File: src/rtl/ahb3lite_pkg.sv
// ----------------------------------------------------------------------------
// ahb3lite_pkg
//   Shared AHB3-Lite encodings and the master-port FSM state type.
//   No ports; imported by the interconnect master port and its decoder.
// ----------------------------------------------------------------------------
package ahb3lite_pkg;

  localparam logic [1:0] HTRANS_IDLE   = 2'b00;
  localparam logic [1:0] HTRANS_BUSY   = 2'b01;
  localparam logic [1:0] HTRANS_NONSEQ = 2'b10;
  localparam logic [1:0] HTRANS_SEQ    = 2'b11;

  localparam logic HRESP_OKAY  = 1'b0;
  localparam logic HRESP_ERROR = 1'b1;

  // Master-port FSM. Encoding is visible on the dbg_state output.
  typedef enum logic [2:0] {
    ST_IDLE   = 3'd0,  // no data phase outstanding towards a slave
    ST_ACCESS = 3'd1,  // data phase in progress with a slave port
    ST_WAIT   = 3'd2,  // address phase held, target arbiter not granted yet
    ST_ERR1   = 3'd3,  // first cycle of the two-cycle ERROR response
    ST_ERR2   = 3'd4   // second cycle of the two-cycle ERROR response
  } mp_state_t;

  // NONSEQ and SEQ carry a real transfer; IDLE and BUSY do not.
  function automatic logic is_transfer(input logic [1:0] htrans);
    return (htrans == HTRANS_NONSEQ) || (htrans == HTRANS_SEQ);
  endfunction

endpackage

File: src/rtl/ahb3lite_interconnect_addr_decoder.sv
// ----------------------------------------------------------------------------
// ahb3lite_interconnect_addr_decoder
//   Combinational address decode. Region s hits when the masked address bits
//   equal the masked base. Overlapping regions resolve to the lowest index.
// Ports
//   haddr  in   address to decode
//   mask   in   per-region mask
//   base   in   per-region base
//   sel    out  one-hot selected region (all zero when unmapped)
//   idx    out  binary index of the selected region (0 when unmapped)
//   hit    out  at least one region matched
// ----------------------------------------------------------------------------
module ahb3lite_interconnect_addr_decoder #(
  parameter  int HADDR_SIZE = 32,
  parameter  int SLAVES     = 8,
  localparam int IDX_W      = (SLAVES > 1) ? $clog2(SLAVES) : 1
) (
  input  logic [HADDR_SIZE-1:0] haddr,
  input  logic [HADDR_SIZE-1:0] mask [SLAVES],
  input  logic [HADDR_SIZE-1:0] base [SLAVES],
  output logic [SLAVES-1:0]     sel,
  output logic [IDX_W-1:0]      idx,
  output logic                  hit
);

  always_comb begin
    sel = '0;
    idx = '0;
    hit = 1'b0;
    // Walk from the top down so the lowest matching index is the last write.
    for (int s = SLAVES - 1; s >= 0; s--) begin
      if (((haddr ^ base[s]) & mask[s]) == '0) begin
        hit = 1'b1;
        idx = IDX_W'(s);
      end
    end
    if (hit) sel = SLAVES'(1) << idx;
  end

endmodule

File: src/rtl/ahb3lite_interconnect_master_port.sv
// ----------------------------------------------------------------------------
// ahb3lite_interconnect_master_port
//   Per-master front end of the AHB3-Lite multi-layer switch. Decodes the
//   master address into a one-hot slave request, fans the address phase out
//   to every slave-port arbiter, holds the address phase while the target
//   arbiter has not granted this master, and muxes the data-phase response
//   back. Unmapped transfers receive a two-cycle ERROR response.
// Ports
//   HRESETn/HCLK          async active-low reset, clock
//   mst_priority          master priority, forwarded as slv_priority
//   mst_H*                master address/data phase; mst_HREADY = bus HREADY
//   mst_HREADYOUT/HRDATA/HRESP   response to the master
//   slv_HADDRmask/base    address map, one region per slave port
//   slv_HSEL              one-hot request to the slave-port arbiters
//   slv_H*                shared address/data phase to all slave ports
//   slv_HREADY            local HREADY (equals mst_HREADYOUT)
//   slv_HRDATA/HREADYOUT/HRESP   per-slave-port response
//   slv_granted           slave port s currently grants this master
//   can_switch            slave port s may re-arbitrate away from this master
//   dbg_state             current FSM state (mp_state_t encoding)
//
// Handshake: an address phase is accepted from the master on a rising edge
// where mst_HSEL & mst_HREADY & HTRANS in {NONSEQ,SEQ}. A data phase
// completes on an edge where mst_HREADYOUT is 1. A held address phase is
// handed to a slave on the edge where its arbiter grants us and that slave
// port reports HREADYOUT=1; the slave's data phase starts on the next cycle.
// ----------------------------------------------------------------------------
module ahb3lite_interconnect_master_port
  import ahb3lite_pkg::*;
#(
  parameter int HADDR_SIZE = 32,
  parameter int HDATA_SIZE = 32,
  parameter int SLAVES     = 8
) (
  input  logic                  HRESETn,
  input  logic                  HCLK,

  input  logic [2:0]            mst_priority,
  input  logic                  mst_HSEL,
  input  logic [HADDR_SIZE-1:0] mst_HADDR,
  input  logic [HDATA_SIZE-1:0] mst_HWDATA,
  input  logic                  mst_HWRITE,
  input  logic [2:0]            mst_HSIZE,
  input  logic [2:0]            mst_HBURST,
  input  logic [3:0]            mst_HPROT,
  input  logic [1:0]            mst_HTRANS,
  input  logic                  mst_HMASTLOCK,
  input  logic                  mst_HREADY,
  output logic                  mst_HREADYOUT,
  output logic [HDATA_SIZE-1:0] mst_HRDATA,
  output logic                  mst_HRESP,

  input  logic [HADDR_SIZE-1:0] slv_HADDRmask [SLAVES],
  input  logic [HADDR_SIZE-1:0] slv_HADDRbase [SLAVES],

  output logic [SLAVES-1:0]     slv_HSEL,
  output logic [2:0]            slv_priority,
  output logic [HADDR_SIZE-1:0] slv_HADDR,
  output logic [HDATA_SIZE-1:0] slv_HWDATA,
  output logic                  slv_HWRITE,
  output logic [2:0]            slv_HSIZE,
  output logic [2:0]            slv_HBURST,
  output logic [3:0]            slv_HPROT,
  output logic [1:0]            slv_HTRANS,
  output logic                  slv_HMASTLOCK,
  output logic                  slv_HREADY,

  input  logic [HDATA_SIZE-1:0] slv_HRDATA [SLAVES],
  input  logic [SLAVES-1:0]     slv_HREADYOUT,
  input  logic [SLAVES-1:0]     slv_HRESP,
  input  logic [SLAVES-1:0]     slv_granted,
  output logic [SLAVES-1:0]     can_switch,

  output logic [2:0]            dbg_state
);

  localparam int IDX_W = (SLAVES > 1) ? $clog2(SLAVES) : 1;

  mp_state_t             state_q, state_d;
  logic [IDX_W-1:0]      dp_idx_q, dp_idx_d;
  logic [HADDR_SIZE-1:0] hold_haddr_q, hold_haddr_d;
  logic                  hold_hwrite_q, hold_hwrite_d;
  logic [2:0]            hold_hsize_q, hold_hsize_d;
  logic [2:0]            hold_hburst_q, hold_hburst_d;
  logic [3:0]            hold_hprot_q, hold_hprot_d;
  logic [1:0]            hold_htrans_q, hold_htrans_d;
  logic                  hold_hmastlock_q, hold_hmastlock_d;

  // The hold register is only meaningful while stalled in WAIT.
  logic hold_valid;
  assign hold_valid = (state_q == ST_WAIT);

  // Address phase as presented to the slave ports: held copy or live master.
  logic [HADDR_SIZE-1:0] ap_haddr;
  logic                  ap_hwrite, ap_hmastlock, ap_hsel, ap_req;
  logic [2:0]            ap_hsize, ap_hburst;
  logic [3:0]            ap_hprot;
  logic [1:0]            ap_htrans;

  always_comb begin
    ap_haddr     = mst_HADDR;
    ap_hwrite    = mst_HWRITE;
    ap_hsize     = mst_HSIZE;
    ap_hburst    = mst_HBURST;
    ap_hprot     = mst_HPROT;
    ap_htrans    = mst_HTRANS;
    ap_hmastlock = mst_HMASTLOCK;
    ap_hsel      = mst_HSEL;
    ap_req       = mst_HSEL & mst_HREADY & is_transfer(mst_HTRANS);
    if (hold_valid) begin
      ap_haddr     = hold_haddr_q;
      ap_hwrite    = hold_hwrite_q;
      ap_hsize     = hold_hsize_q;
      ap_hburst    = hold_hburst_q;
      ap_hprot     = hold_hprot_q;
      // The slave never saw the preceding beat from us, so it must start fresh.
      ap_htrans    = (hold_htrans_q == HTRANS_SEQ) ? HTRANS_NONSEQ : hold_htrans_q;
      ap_hmastlock = hold_hmastlock_q;
      ap_hsel      = 1'b1;
      ap_req       = 1'b1;
    end
  end

  logic [SLAVES-1:0] dec_sel;
  logic [IDX_W-1:0]  dec_idx;
  logic              dec_hit;

  ahb3lite_interconnect_addr_decoder #(
    .HADDR_SIZE (HADDR_SIZE),
    .SLAVES     (SLAVES)
  ) u_decoder (
    .haddr (ap_haddr),
    .mask  (slv_HADDRmask),
    .base  (slv_HADDRbase),
    .sel   (dec_sel),
    .idx   (dec_idx),
    .hit   (dec_hit)
  );

  logic in_err, tgt_granted, tgt_ready;
  assign in_err      = (state_q == ST_ERR1) || (state_q == ST_ERR2);
  assign tgt_granted = |(dec_sel & slv_granted);
  assign tgt_ready   = |(dec_sel & slv_HREADYOUT);

  always_comb begin
    state_d          = state_q;
    dp_idx_d         = dp_idx_q;
    hold_haddr_d     = hold_haddr_q;
    hold_hwrite_d    = hold_hwrite_q;
    hold_hsize_d     = hold_hsize_q;
    hold_hburst_d    = hold_hburst_q;
    hold_hprot_d     = hold_hprot_q;
    hold_htrans_d    = hold_htrans_q;
    hold_hmastlock_d = hold_hmastlock_q;

    case (state_q)
      ST_ERR1: state_d = ST_ERR2;
      ST_WAIT: begin
        if (tgt_granted && tgt_ready) begin
          state_d  = ST_ACCESS;
          dp_idx_d = dec_idx;
        end
      end
      default: begin  // ST_IDLE, ST_ACCESS, ST_ERR2
        if (state_q == ST_ERR2) state_d = ST_IDLE;
        if (mst_HREADY) begin
          state_d = ST_IDLE;
          if (ap_req) begin
            if (!dec_hit) begin
              state_d = ST_ERR1;
            end else if (tgt_granted && !in_err) begin
              state_d  = ST_ACCESS;
              dp_idx_d = dec_idx;
            end else begin
              // Accept from the master now, present to the slave once granted.
              state_d          = ST_WAIT;
              hold_haddr_d     = mst_HADDR;
              hold_hwrite_d    = mst_HWRITE;
              hold_hsize_d     = mst_HSIZE;
              hold_hburst_d    = mst_HBURST;
              hold_hprot_d     = mst_HPROT;
              hold_htrans_d    = mst_HTRANS;
              hold_hmastlock_d = mst_HMASTLOCK;
            end
          end
        end
      end
    endcase
  end

  always_ff @(posedge HCLK or negedge HRESETn) begin
    if (!HRESETn) begin
      state_q          <= ST_IDLE;
      dp_idx_q         <= '0;
      hold_haddr_q     <= '0;
      hold_hwrite_q    <= 1'b0;
      hold_hsize_q     <= '0;
      hold_hburst_q    <= '0;
      hold_hprot_q     <= '0;
      hold_htrans_q    <= HTRANS_IDLE;
      hold_hmastlock_q <= 1'b0;
    end else begin
      state_q          <= state_d;
      dp_idx_q         <= dp_idx_d;
      hold_haddr_q     <= hold_haddr_d;
      hold_hwrite_q    <= hold_hwrite_d;
      hold_hsize_q     <= hold_hsize_d;
      hold_hburst_q    <= hold_hburst_d;
      hold_hprot_q     <= hold_hprot_d;
      hold_htrans_q    <= hold_htrans_d;
      hold_hmastlock_q <= hold_hmastlock_d;
    end
  end

  // Response path towards the master.
  always_comb begin
    mst_HREADYOUT = 1'b1;
    mst_HRESP     = HRESP_OKAY;
    mst_HRDATA    = '0;
    case (state_q)
      ST_ERR1: begin
        mst_HREADYOUT = 1'b0;
        mst_HRESP     = HRESP_ERROR;
      end
      ST_ERR2: mst_HRESP = HRESP_ERROR;
      ST_WAIT: mst_HREADYOUT = 1'b0;
      ST_ACCESS: begin
        mst_HREADYOUT = slv_HREADYOUT[dp_idx_q];
        mst_HRESP     = slv_HRESP[dp_idx_q];
        mst_HRDATA    = slv_HRDATA[dp_idx_q];
      end
      default: ;
    endcase
  end

  // A locked transfer or a burst continuation must keep the arbiter on us.
  logic keep_grant;
  assign keep_grant = ap_hsel & dec_hit &
                      (ap_hmastlock | (ap_htrans == HTRANS_SEQ) | (ap_htrans == HTRANS_BUSY));

  assign slv_HSEL      = (ap_req && dec_hit && !in_err) ? dec_sel : '0;
  assign can_switch    = keep_grant ? ~dec_sel : '1;
  assign slv_priority  = mst_priority;
  assign slv_HADDR     = ap_haddr;
  assign slv_HWDATA    = mst_HWDATA;
  assign slv_HWRITE    = ap_hwrite;
  assign slv_HSIZE     = ap_hsize;
  assign slv_HBURST    = ap_hburst;
  assign slv_HPROT     = ap_hprot;
  assign slv_HTRANS    = ap_htrans;
  assign slv_HMASTLOCK = ap_hmastlock;
  assign slv_HREADY    = mst_HREADYOUT;
  assign dbg_state     = state_q;

endmodule
File: config.mk
export PLATFORM = ihp-sg13g2
export DESIGN_NAME = ahb3lite_interconnect_master_port
export DESIGN_NICKNAME = d
export VERILOG_FILES = /design/src/rtl/ahb3lite_pkg.sv /design/src/rtl/ahb3lite_interconnect_addr_decoder.sv /design/src/rtl/ahb3lite_interconnect_master_port.sv
export SDC_FILE = /design/constraint.sdc
export NUM_CORES = 1
export LEC_CHECK = 0
export BUFFER_PORTS_ARGS = -buffer_cell sg13g2_buf_2
export CAP_MARGIN = 20
export CORE_AREA = 18 18 330 333
export DETAILED_ROUTE_END_ITERATION = 6
export DIE_AREA = 0 0 348 351
export PLACE_DENSITY = 0.44
export SYNTH_ARGS = -nofsm -noshare
export SYNTH_HDL_FRONTEND = slang
export SYNTH_HIERARCHICAL = 1
export SYNTH_SLANG_ARGS = --single-unit
export TNS_END_PERCENT = 100
File: constraint.sdc
create_clock -name HCLK -period 9.97 [get_ports HCLK]
set_input_delay 2.991 -clock HCLK [delete_from_list [all_inputs] [get_ports HCLK]]
set_output_delay 2.991 -clock HCLK [all_outputs]
set_load 0.01 [all_outputs]
======== After elaboration in Yosys (flattened, before gate mapping) ========
Index checks and enable logic that the tools add are counted.
cells by class
  $lt $le $gt $ge ......................... 2
  reduce and logical (&&, ||, !) cells .... 27
  equality and inequality tests ........... 10
  shift-type cells ........................ 1
  bitwise logic cells ..................... 29
  mux-type cells .......................... 52
operator list
  cell                                                       number
  bitwise AND 32 bit                                         8
  logical NOT 32 bit                                         8
  XOR 32 bit                                                 8
  two-way mux 32 bit                                         4
  binary-select mux 32 bit (select 3 bit)                    1
  two-way mux 3 bit                                          18
  two-way mux 8 bit                                          3
  bitwise AND 8 bit                                          2
  OR reduction 8 bit                                         2
  two-way mux 1 bit                                          14
  case mux 3 bit (2 select lines)                            2
  two-way mux 2 bit                                          5
  equality test 2 bit (second input constant)                4
  inverter 8 bit                                             1
  nonzero test 2 bit                                         4
  left shift 1 x 3 -> 8 bit (first input constant)           1
  binary-select mux 1 bit (select 3 bit)                     2
  equality test 3 x 2 -> 1 bit (second input constant)       2
  AND reduction 6 bit                                        1
  AND reduction 5 bit                                        1
  bitwise AND 1 bit                                          4
  greater-or-equal comparator 4 bit (second input constant)  1
  logical AND 1 bit                                          4
  < comparator 3 x 4 -> 1 bit (second input constant)        1
  other kinds (14)                                           20
word-level totals
  input bits .............................. 877
  flip-flop bits (word level) ............. 52
  word-level logic and storage cells ...... 130
  output and inout port bits .............. 135

======== Depth between registers and ports, before layout ========
Gate-level depths: netlist of the first run.
  word-level depth ........................ 23
  mapped depth ............................ 22
  mapped depth without buffers ............ 15

======== Hierarchy ========
The synthesis of the first run kept the hierarchy.
by module, submodules not included
  module                              sequential area each (um^2)  area each (um^2)  instances  cells each
  ahb3lite_interconnect_master_port   2,547.4                      9,260.4           1          466
  ahb3lite_interconnect_addr_decoder  0.0                          6,822.7           1          489

======== Worst setup path before layout of the first run ========
OpenSTA, ideal clock, no wires.
  path type ............................... input port to output port
  start point ............................. input mst_HADDR[1]
  end point ............................... output slv_HSEL[0]
  arrival time ............................ 4,485 ps
  setup slack ............................. 2,494 ps
  required time ........................... 6,979 ps
  stages on the path ...................... 11
  path buffers ............................ 2
  cell sequence ........................... mux2_1 -> buf_16 -> xor2_1 -> a22oi_1 -> nand4_1 -> nor4_2 -> nor4_1 -> nand2_1 -> and4_1 -> buf_1 -> and2_1
on the way
  longest elaborated chain between the ends .. 15
  elaborated cells on any way between the ends .. 46
  classes of those cells .................. shift (1); mux (19); bitwise (16); reduce/logical (10)
RTL lines
  what                             RTL line                                  source
  start, declared                  ahb3lite_interconnect_master_port.sv:40   input logic [HADDR_SIZE-1:0] mst_HADDR,
  two-way mux 32 bit *             ahb3lite_interconnect_master_port.sv:110  if (hold_valid) begin
  XOR 32 bit                       ahb3lite_interconnect_addr_decoder.sv:32  if (((haddr ^ base[s]) & mask[s]) == '0) begin
  bitwise AND 32 bit               ahb3lite_interconnect_addr_decoder.sv:32
  logical NOT 32 bit               ahb3lite_interconnect_addr_decoder.sv:32
  two-way mux 3 bit (8 in series)  ahb3lite_interconnect_addr_decoder.sv:32
  left shift 1 x 3 -> 8 bit        ahb3lite_interconnect_addr_decoder.sv:37  if (hit) sel = SLAVES'(1) << idx;
  two-way mux 8 bit *              ahb3lite_interconnect_addr_decoder.sv:37
  via dec_sel[0]                   ahb3lite_interconnect_master_port.sv:124  logic [SLAVES-1:0] dec_sel;
  two-way mux 8 bit *              ahb3lite_interconnect_master_port.sv:241  assign slv_HSEL = (ap_req && dec_hit && !in_err) ? dec_sel : '0;
  end, declared                    ahb3lite_interconnect_master_port.sv:56   output logic [SLAVES-1:0] slv_HSEL,
The timed path passes the listed nets; every way through them passes the cells marked *.

======== Final worst setup path of the first run ========
  start point ............................. input mst_HADDR[30]
  end point ............................... output slv_HSEL[3]
on the way
  longest elaborated chain between the ends .. 15
  elaborated cells on any way between the ends .. 46
  classes of those cells .................. shift (1); mux (19); bitwise (16); reduce/logical (10)
RTL lines
  what                             RTL line                                  source
  two-way mux 32 bit *             ahb3lite_interconnect_master_port.sv:110
  XOR 32 bit                       ahb3lite_interconnect_addr_decoder.sv:32
  bitwise AND 32 bit               ahb3lite_interconnect_addr_decoder.sv:32
  logical NOT 32 bit               ahb3lite_interconnect_addr_decoder.sv:32
  two-way mux 1 bit (7 in series)  ahb3lite_interconnect_addr_decoder.sv:32
  two-way mux 1 bit *              ahb3lite_interconnect_addr_decoder.sv:32
  via dec_hit                      ahb3lite_interconnect_master_port.sv:126  logic dec_hit;
  logical AND 1 bit (2 in series)  ahb3lite_interconnect_master_port.sv:241
  two-way mux 8 bit *              ahb3lite_interconnect_master_port.sv:241
Marked as above.

==> metrics.csv, run 1 <==
stage,metric,value,unit
global_routing,All-Layer GR Usage,10.9,%
route,DR WL/cell,57.0,um
synthesis,syn_nets,1832,
sta,final worst setup slack,1.17,ns
cells_and_area,share of cells above drive strength 1,50.8,%
cells_and_area,Multi-input gate area,0.0117,sq mm
cells_and_area,fin nets,2769,
setup_path,Setup CP Type,input pin to output port,
setup_path,CP Launch Type,input pin,
sta,setup violators final,0,
run,Max Cap Violations,0,
pwr,Pleak,4.73,uW
cells_and_area,fillers,6994,
floorplan,Tapcells,0,
route,DRT iter0 DRCs,880,
cells_and_area,fin area,0.0240,sq mm
synthesis,post-synthesis instance area,0.0161,sq mm
setup_path,crit path DAT,5.81,ns
synthesis,cell taking the most area after synthesis,xor2_1,
placed_design,RePlAce Congestion,0.693,
sta,max-slew violation count,0,
synthesis,most numerous cell in the Yosys netlist,xor2_1,
sta,Worst Tran Pin Value,0.944,ns
sta,Worst slew margin,62.3,%
synthesis,Synth Warn #,4,
synthesis,register area share after synthesis,15.8,%
synthesis,dominant synthesized flop cell,dfrbpq_1,
setup_path,CP Max Fanout,8,
floorplan,Cell Rows,83,
floorplan,DIE AREA,0.122,sq mm
global_routing,first-pass GRT wire length,136000,um
pwr,Power Dens Cells,54.3,mW/mm^2
sta,Setup TNS Final,0,ns
cells_and_area,Area growth syn-to-layout,48.9,%
global_routing,GRT overflow,0,
sta,max-fanout violation count,0,
global_routing,vias in the first global route,12676,
pwr,Total Power,1300,uW
global_routing,largest net degree at the start of global routing,9,
cells_and_area,n_diodes,0,
floorplan,die width,348,um
setup_path,Most common cell on crit path,buf_2,
synthesis,Cell variety after synth,33,
placed_design,number of port buffers,941,
setup_path,WP data required,6.98,ns
setup_path,worst path cell trace,buf_2 > mux2_1 > buf_1 > xor2_1 > a22oi_1 > nand4_1 > nor4_2 > nor4_1 > nand2_1 > and4_1 > and2_1 > buf_2,
setup_path,Worst setup EP type,output port,
route,WL final,108000,um
sta,worst clock skew,0.00745,ns
cts,TritonCTS clock tree,built,
floorplan,Core ar.,0.0977,sq mm
cts,CTS root buffer,buf_16,
cts,H-tree depth,3,
cts,Clock Latency Late Sink,0.18,ns
route,DRT Pass-1 Iters,5,
setup_path,"slowest stage delay, CP",0.49,ns
synthesis,Synth Register Bits,52,
floorplan,Initial Util,16.5,%
route,DR vias,12044,
sta,Hold WS,0.315,ns
cts,clock sink total,52,
sta,RSZ-0062 raised after global routing,false,
sta,crit path time final,8.80,ns
cts,"CTS clk-pin slew, worst paths",0.02,ns
cts,post-CTS setup buffer count,0,
floorplan,Die Y,351,um
floorplan,Top Ports,1012,
route,Detail Route Antenna Nets,0,
sta,period utilization,88.3,%
status,run status,finished clean,
placed_design,Area after DPL,0.0235,sq mm
synthesis,Synth Instances,955,
cells_and_area,FF/Latch Area,0.00255,sq mm
synthesis,synth top area cells,"xor2_1 23%, mux4_1 16%, dfrbpq_1 16%",
pwr,peak supply drop,1.79,mV
placed_design,DP HPWL,99300,um
cts,Post-CTS Resized,0,
route,Vias/cell,6.36,
route,DRC,0,
cts,cts-stage hold buffer count,0,
synthesis,Syn Area/Cell,16.8,sq um
synthesis,Synth top cells by count,"256 x xor2_1, 137 x a22oi_1, 93 x mux2_1, 68 x mux4_1",
placed_design,post-place setup slack,0.979,ns
min_path,worst hold path class,flop to flop,
global_routing,initial antenna violation count,0,
synthesis,Synth top area share,23.1,%
setup_path,Crit-path slowest cell,nor4_2,
sta,Fin. Hold Viols,0,
cts,Inserted Clock Buffers,9,
cts,Longest Clk Path Bufs,2,
sta,fmax,0.114,GHz
[through the flow]
| stage | instances | util (%) |
|---|---|---|
| 4_1_cts | 1894 | 24.5 |
| 6_report | 1894 | 24.5 |
| 5_1_grt | 1894 | 24.5 |
| 3_5_place_dp | 1881 | 24.1 |
| 2_1_floorplan | 955 | - |
| 3_3_place_gp | 1881 | 24.1 |
[worst max-delay path, delay by kind of cell]
family	cells	cell delay, ns
buffers and inverters	3	0.49
AOI/OAI and AO/OA	1	0.26
muxes	1	0.15
and+or+nand+nor	6	1.66
xor gates and xnor gates	1	0.24
[power by group]
group / internal, uW / switching, uW / total, uW
sequential: 293 / 2.51 / 295
clock: 133 / 77.2 / 214
combinational: 354 / 436 / 791
total: 780 / 516 / 1300
[cells in the final DEF, fill, tap and decap left out, drive strengths merged]
cell type	n
a21o	3
a21oi	41
a221oi	1
a22oi	137
and2	11
and3	1
and4	3
buf	1046
dfrbpq	52
inv	11
mux2	93
mux4	68
nand2	50
nand2b	38
nand3	5
nand3b	3
nand4	33
nor2	9
nor2b	6
nor3	2
nor4	11
o21ai	9
or2	3
or4	2
xor2	256
[layout make-up]
class | count | area share (%)
Clock inverter | 4 | 0.0909
Clock buffer | 9 | 1.70
Multi-Input combinational cell | 785 | 48.9
Inverter | 7 | 0.159
Timing Repair Buffer | 1037 | 38.6
Sequential cell | 52 | 10.6
[worst paths after layout]
| kind | startpoint | end | slack, ns | cells after the start |
|---|---|---|---|---|
| max | mst_HADDR[30] | slv_HSEL[3] | 1.17 | 12 |
| min | hold_haddr_q[2]$_DFFE_PN0P_ | hold_haddr_q[2]$_DFFE_PN0P_ | 0.31 | 1 |
| max reg2reg | dbg_state[1]$_DFFE_PN0P_ | hold_hprot_q[3]$_DFFE_PN0P_ | 3.77 | 23 |
| min reg2reg | hold_haddr_q[2]$_DFFE_PN0P_ | hold_haddr_q[2]$_DFFE_PN0P_ | 0.31 | 1 |
| max in group asynchronous | HRESETn | hold_haddr_q[10]$_DFFE_PN0P_ | 6.04 | 4 |
| min in group asynchronous | HRESETn | hold_hprot_q[0]$_DFFE_PN0P_ | 3.07 | 1 |
[state kept, by name, indices dropped and copies added, names as in the netlist]
| name | cells |
|---|---|
| dp_idx_q | 3 |
| hold_hwrite_q | 1 |
| dbg_state | 3 |
| hold_htrans_q | 2 |
| hold_hmastlock_q | 1 |
| hold_hburst_q | 3 |
| hold_hprot_q | 4 |
| hold_haddr_q | 32 |
| hold_hsize_q | 3 |
[cells by family after synthesis]
family	count (synthesis)	synth area share, %
DFF	52	15.8
muxes	161	26.6
and+or+nand+nor	177	10.6
AOI/OAI and AO/OA	191	12.5
buffers and inverters	118	11.4
xor gates and xnor gates	256	23.1
[metal layers]
metal / up-vias / wire (um) / share of wire, % / global-route usage [%]
Metal4: 24 / 4720 / 4.4 / 0.283
Metal3: 496 / 54600 / 51 / 19.8
Metal2: 6036 / 47900 / 44 / 23.8
Metal1: 5488 / - / - / -
Metal5: - / 740 / 0.69 / 0.256
Note: power is estimated with default switching activity, not from simulation.
==> inputs of run 2 (changes only) <==
Settings changed: GPL_TIMING_DRIVEN set to 0, RECOVER_POWER set to 50.
==> run 2 against run 1 <==
  * Sequential share of layout area fell by 0.66 points
  * Via count increased by 3.0%
  * Power grew 9.0%
  * Wire length up 5.1%
  * Combinational power increased by 16%
  * Clock power decreased by 3%
  * Utilization rose by 1.6 points
  * First-iteration DRC count grew 20%
  * Critical path type unchanged
  * Sequential power about the same
  * Die area stayed put
==> metrics.csv, run 2 (synthesized netlist as in run 1, its figures left out) <==
stage,metric,value,unit,change
status,run status,finished clean,,
sta,period utilization,89.3,%,+0.99 points
cells_and_area,most flop-heavy register,hold_haddr_q,,
pwr,Comb power frac,64.5,%,+3.7 points
setup_path,CP Launch Type,input pin,,
pwr,Cell Int Power,860,uW,+10%
pwr,Switch Pwr,553,uW,+7.1%
route,DRT Pass-1 Iters,5,,unchanged
cts,Inserted Clock Buffers,9,,unchanged
setup_path,CP Max Fanout,8,,unchanged
cells_and_area,n_diodes,0,,unchanged
placed_design,Area after DPL,0.0253,sq mm,+7.4%
cts,Longest Clk Path Bufs,2,,unchanged
cts,clock sink total,52,,unchanged
placed_design,DP HPWL,104000,um,+4.3%
cells_and_area,fin area,0.0255,sq mm,+6.6%
cts,CTS root buffer,buf_16,,
min_path,hold worst-path end,hold_haddr_q[31]$_DFFE_PN0P_,,
cts,H-tree depth,3,,unchanged
floorplan,Initial Util,16.5,%,unchanged
floorplan,Core ar.,0.0977,sq mm,unchanged
global_routing,All-Layer GR Usage,11.5,%,+0.53 points
cells_and_area,Final Instance Count excl. Fillers,1989,,+5.0%
floorplan,Cell Rows,83,,unchanged
pwr,peak supply drop,1.09,mV,-39%
global_routing,GRT overflow,0,,unchanged
cts,post-CTS setup buffer count,0,,unchanged
setup_path,Crit Reg-Reg Endpoint,hold_haddr_q[24]$_DFFE_PN0P_,,
floorplan,Top Ports,1012,,unchanged
min_path,worst hold path class,flop to flop,,
sta,worst clock skew,0.00599,ns,-0.00146 ns
route,Vias/cell,6.24,,-1.9%
setup_path,Setup CP Type,input pin to output port,,
sta,RSZ-0062 raised after global routing,false,,
global_routing,largest net degree at the start of global routing,9,,unchanged
setup_path,Worst setup EP type,output port,,
route,DRT iter0 DRCs,1060,,+20%
cts,Clock Latency Late Sink,0.17,ns,about the same
route,DR WL/cell,57.0,um,about the same
min_path,Worst Hold Depth,1,,unchanged
sta,fmax,0.112,GHz,-1.1%
sta,crit path time final,8.90,ns,+0.0989 ns
cells_and_area,"commonest non-fill, non-tap cell in the layout",buf_2,,
cells_and_area,fin nets,2864,,+3.4%
sta,max-fanout violation count,0,,unchanged
min_path,Hold Path Origin,hold_haddr_q[31]$_DFFE_PN0P_,,
placed_design,number of port buffers,976,,+3.7%
sta,Setup TNS Final,0,ns,unchanged
route,DRC,0,,unchanged
route,Detail Route Antenna Nets,0,,unchanged
placed_design,RePlAce Congestion,0.708,,+2.2%
setup_path,r2r worst-path depth,26,,+13%
cts,TritonCTS clock tree,built,,
global_routing,first-pass GRT wire length,143000,um,+4.7%
setup_path,Reg2Reg Launch Point,dbg_state[1]$_DFFE_PN0P_,,
run,Max Cap Violations,0,,unchanged
floorplan,Tapcells,0,,unchanged
cts,Post-CTS Resized,0,,unchanged
cells_and_area,most frequent cells in the layout,"927 x buf_2, 256 x xor2_1, 162 x buf_1",,
floorplan,Die Y,351,um,unchanged
pwr,Power Dens Cells,55.5,mW/mm^2,+2.3%
cells_and_area,share of cells above drive strength 1,49.8,%,-1.0 points
global_routing,initial antenna violation count,1,,+1
route,WL final,113000,um,+5.1%
sta,Worst Tran Pin Value,0.585,ns,-0.359 ns
route,DR vias,12411,,+3.0%
sta,Fin. Hold Viols,0,,unchanged
setup_path,crit path DAT,5.91,ns,+0.10 ns
sta,setup violators final,0,,unchanged
pwr,clock share of power,14.7,%,-1.8 points
setup_path,Reg2Reg Setup Slack,4.18,ns,+0.41 ns
cts,"CTS clk-pin slew, worst paths",0.03,ns,about the same
cells_and_area,Area growth syn-to-layout,58.7,%,
cells_and_area,post-layout util,26.1,%,+1.6 points
cts,cts-stage hold buffer count,0,,unchanged
setup_path,CP startpoint,mst_HADDR[30],,
setup_path,WP data required,6.98,ns,about the same
cells_and_area,biggest regs,"hold_haddr_q (32), hold_hprot_q (4)",,
placed_design,placed cell count,1976,,+5.1%
floorplan,die width,348,um,unchanged
pwr,Pleak,4.66,uW,-1.4%
sta,Worst slew margin,76.7,%,+14 points
sta,max-slew violation count,0,,unchanged
global_routing,vias in the first global route,12960,,+2.2%
cells_and_area,flip-flop count of the largest register after layout,32,,unchanged
pwr,sequential power share,20.9,%,-1.8 points
pwr,Sw Ratio,39.0,%,-0.69 points
floorplan,DIE AREA,0.122,sq mm,unchanged
-- run 2: cell types whose count changed in the layout (fill, tap and decap cells not counted) --
cell     previous run  this run
a21oi_1            39        40
a21oi_2             2         1
buf_1              96       162
buf_16              9        22
buf_2             941       927
buf_4               0         7
buf_8               0        23
-- run 2: layout make-up --
class / count / area [sq um]
fillers: 6927 / 72200
clock inverters: 4 / 21.8
clock buffers: 9 / 408
flip-flops and latches: 52 / 2550
multi-input cells: 785 / 11700
plain buffers: 111 / 1750
inverters: 7 / 38.1
repair buffers: 1021 / 9070
-- run 2: worst max path at each step --
| stage | to | slack, ns | cells past startpoint |
|---|---|---|---|
| floorplan | slv_HSEL[0] | 2.49 | 11 |
| global placement | slv_HSEL[0] | 1.21 | 13 |
| detailed placement | slv_HSEL[2] | 1.19 | 13 |
| CTS | slv_HSEL[0] | 1.19 | 13 |
| global route | slv_HSEL[3] | 0.59 | 13 |
| finish | slv_HSEL[3] | 1.07 | 13 |
-- run 2: stage by stage --
stage               worst slack [ns]  hold WS (ns)  total power, uW
floorplan                       2.49         0.299              803
global placement                1.21         0.308             1200
CTS                             1.19         0.318             1420
detailed placement              1.19         0.311             1210
finish                          1.07         0.315             1420
global route                   0.591         0.323             1480
-- run 2: power groups by stage --
stage                     sequential, uW  combinational, uW  clock, uW
final                                296                914        208
after global routing                 297                965        217
after CTS                            296                915        209
after detailed placement             298                912          0
after global placement               299                898          0
after floorplan                      299                504          0
-- run 2: worst max-delay path: stages --
cell and delay, ns:
buf_1 0.06, mux2_1 0.15, buf_1 0.40, xor2_1 0.21
a22oi_1 0.22, nand4_1 0.32, nor4_2 0.53, nor4_1 0.26
nand2_1 0.20, and4_1 0.18, buf_1 0.15, and2_1 0.12
buf_2 0.09
-- run 2: routing by layer --
layer	GRT usage, %	wire length [um]
Metal5	0.161	656
Metal4	0.272	5630
Metal3	20.9	57400
Metal2	24.8	49700
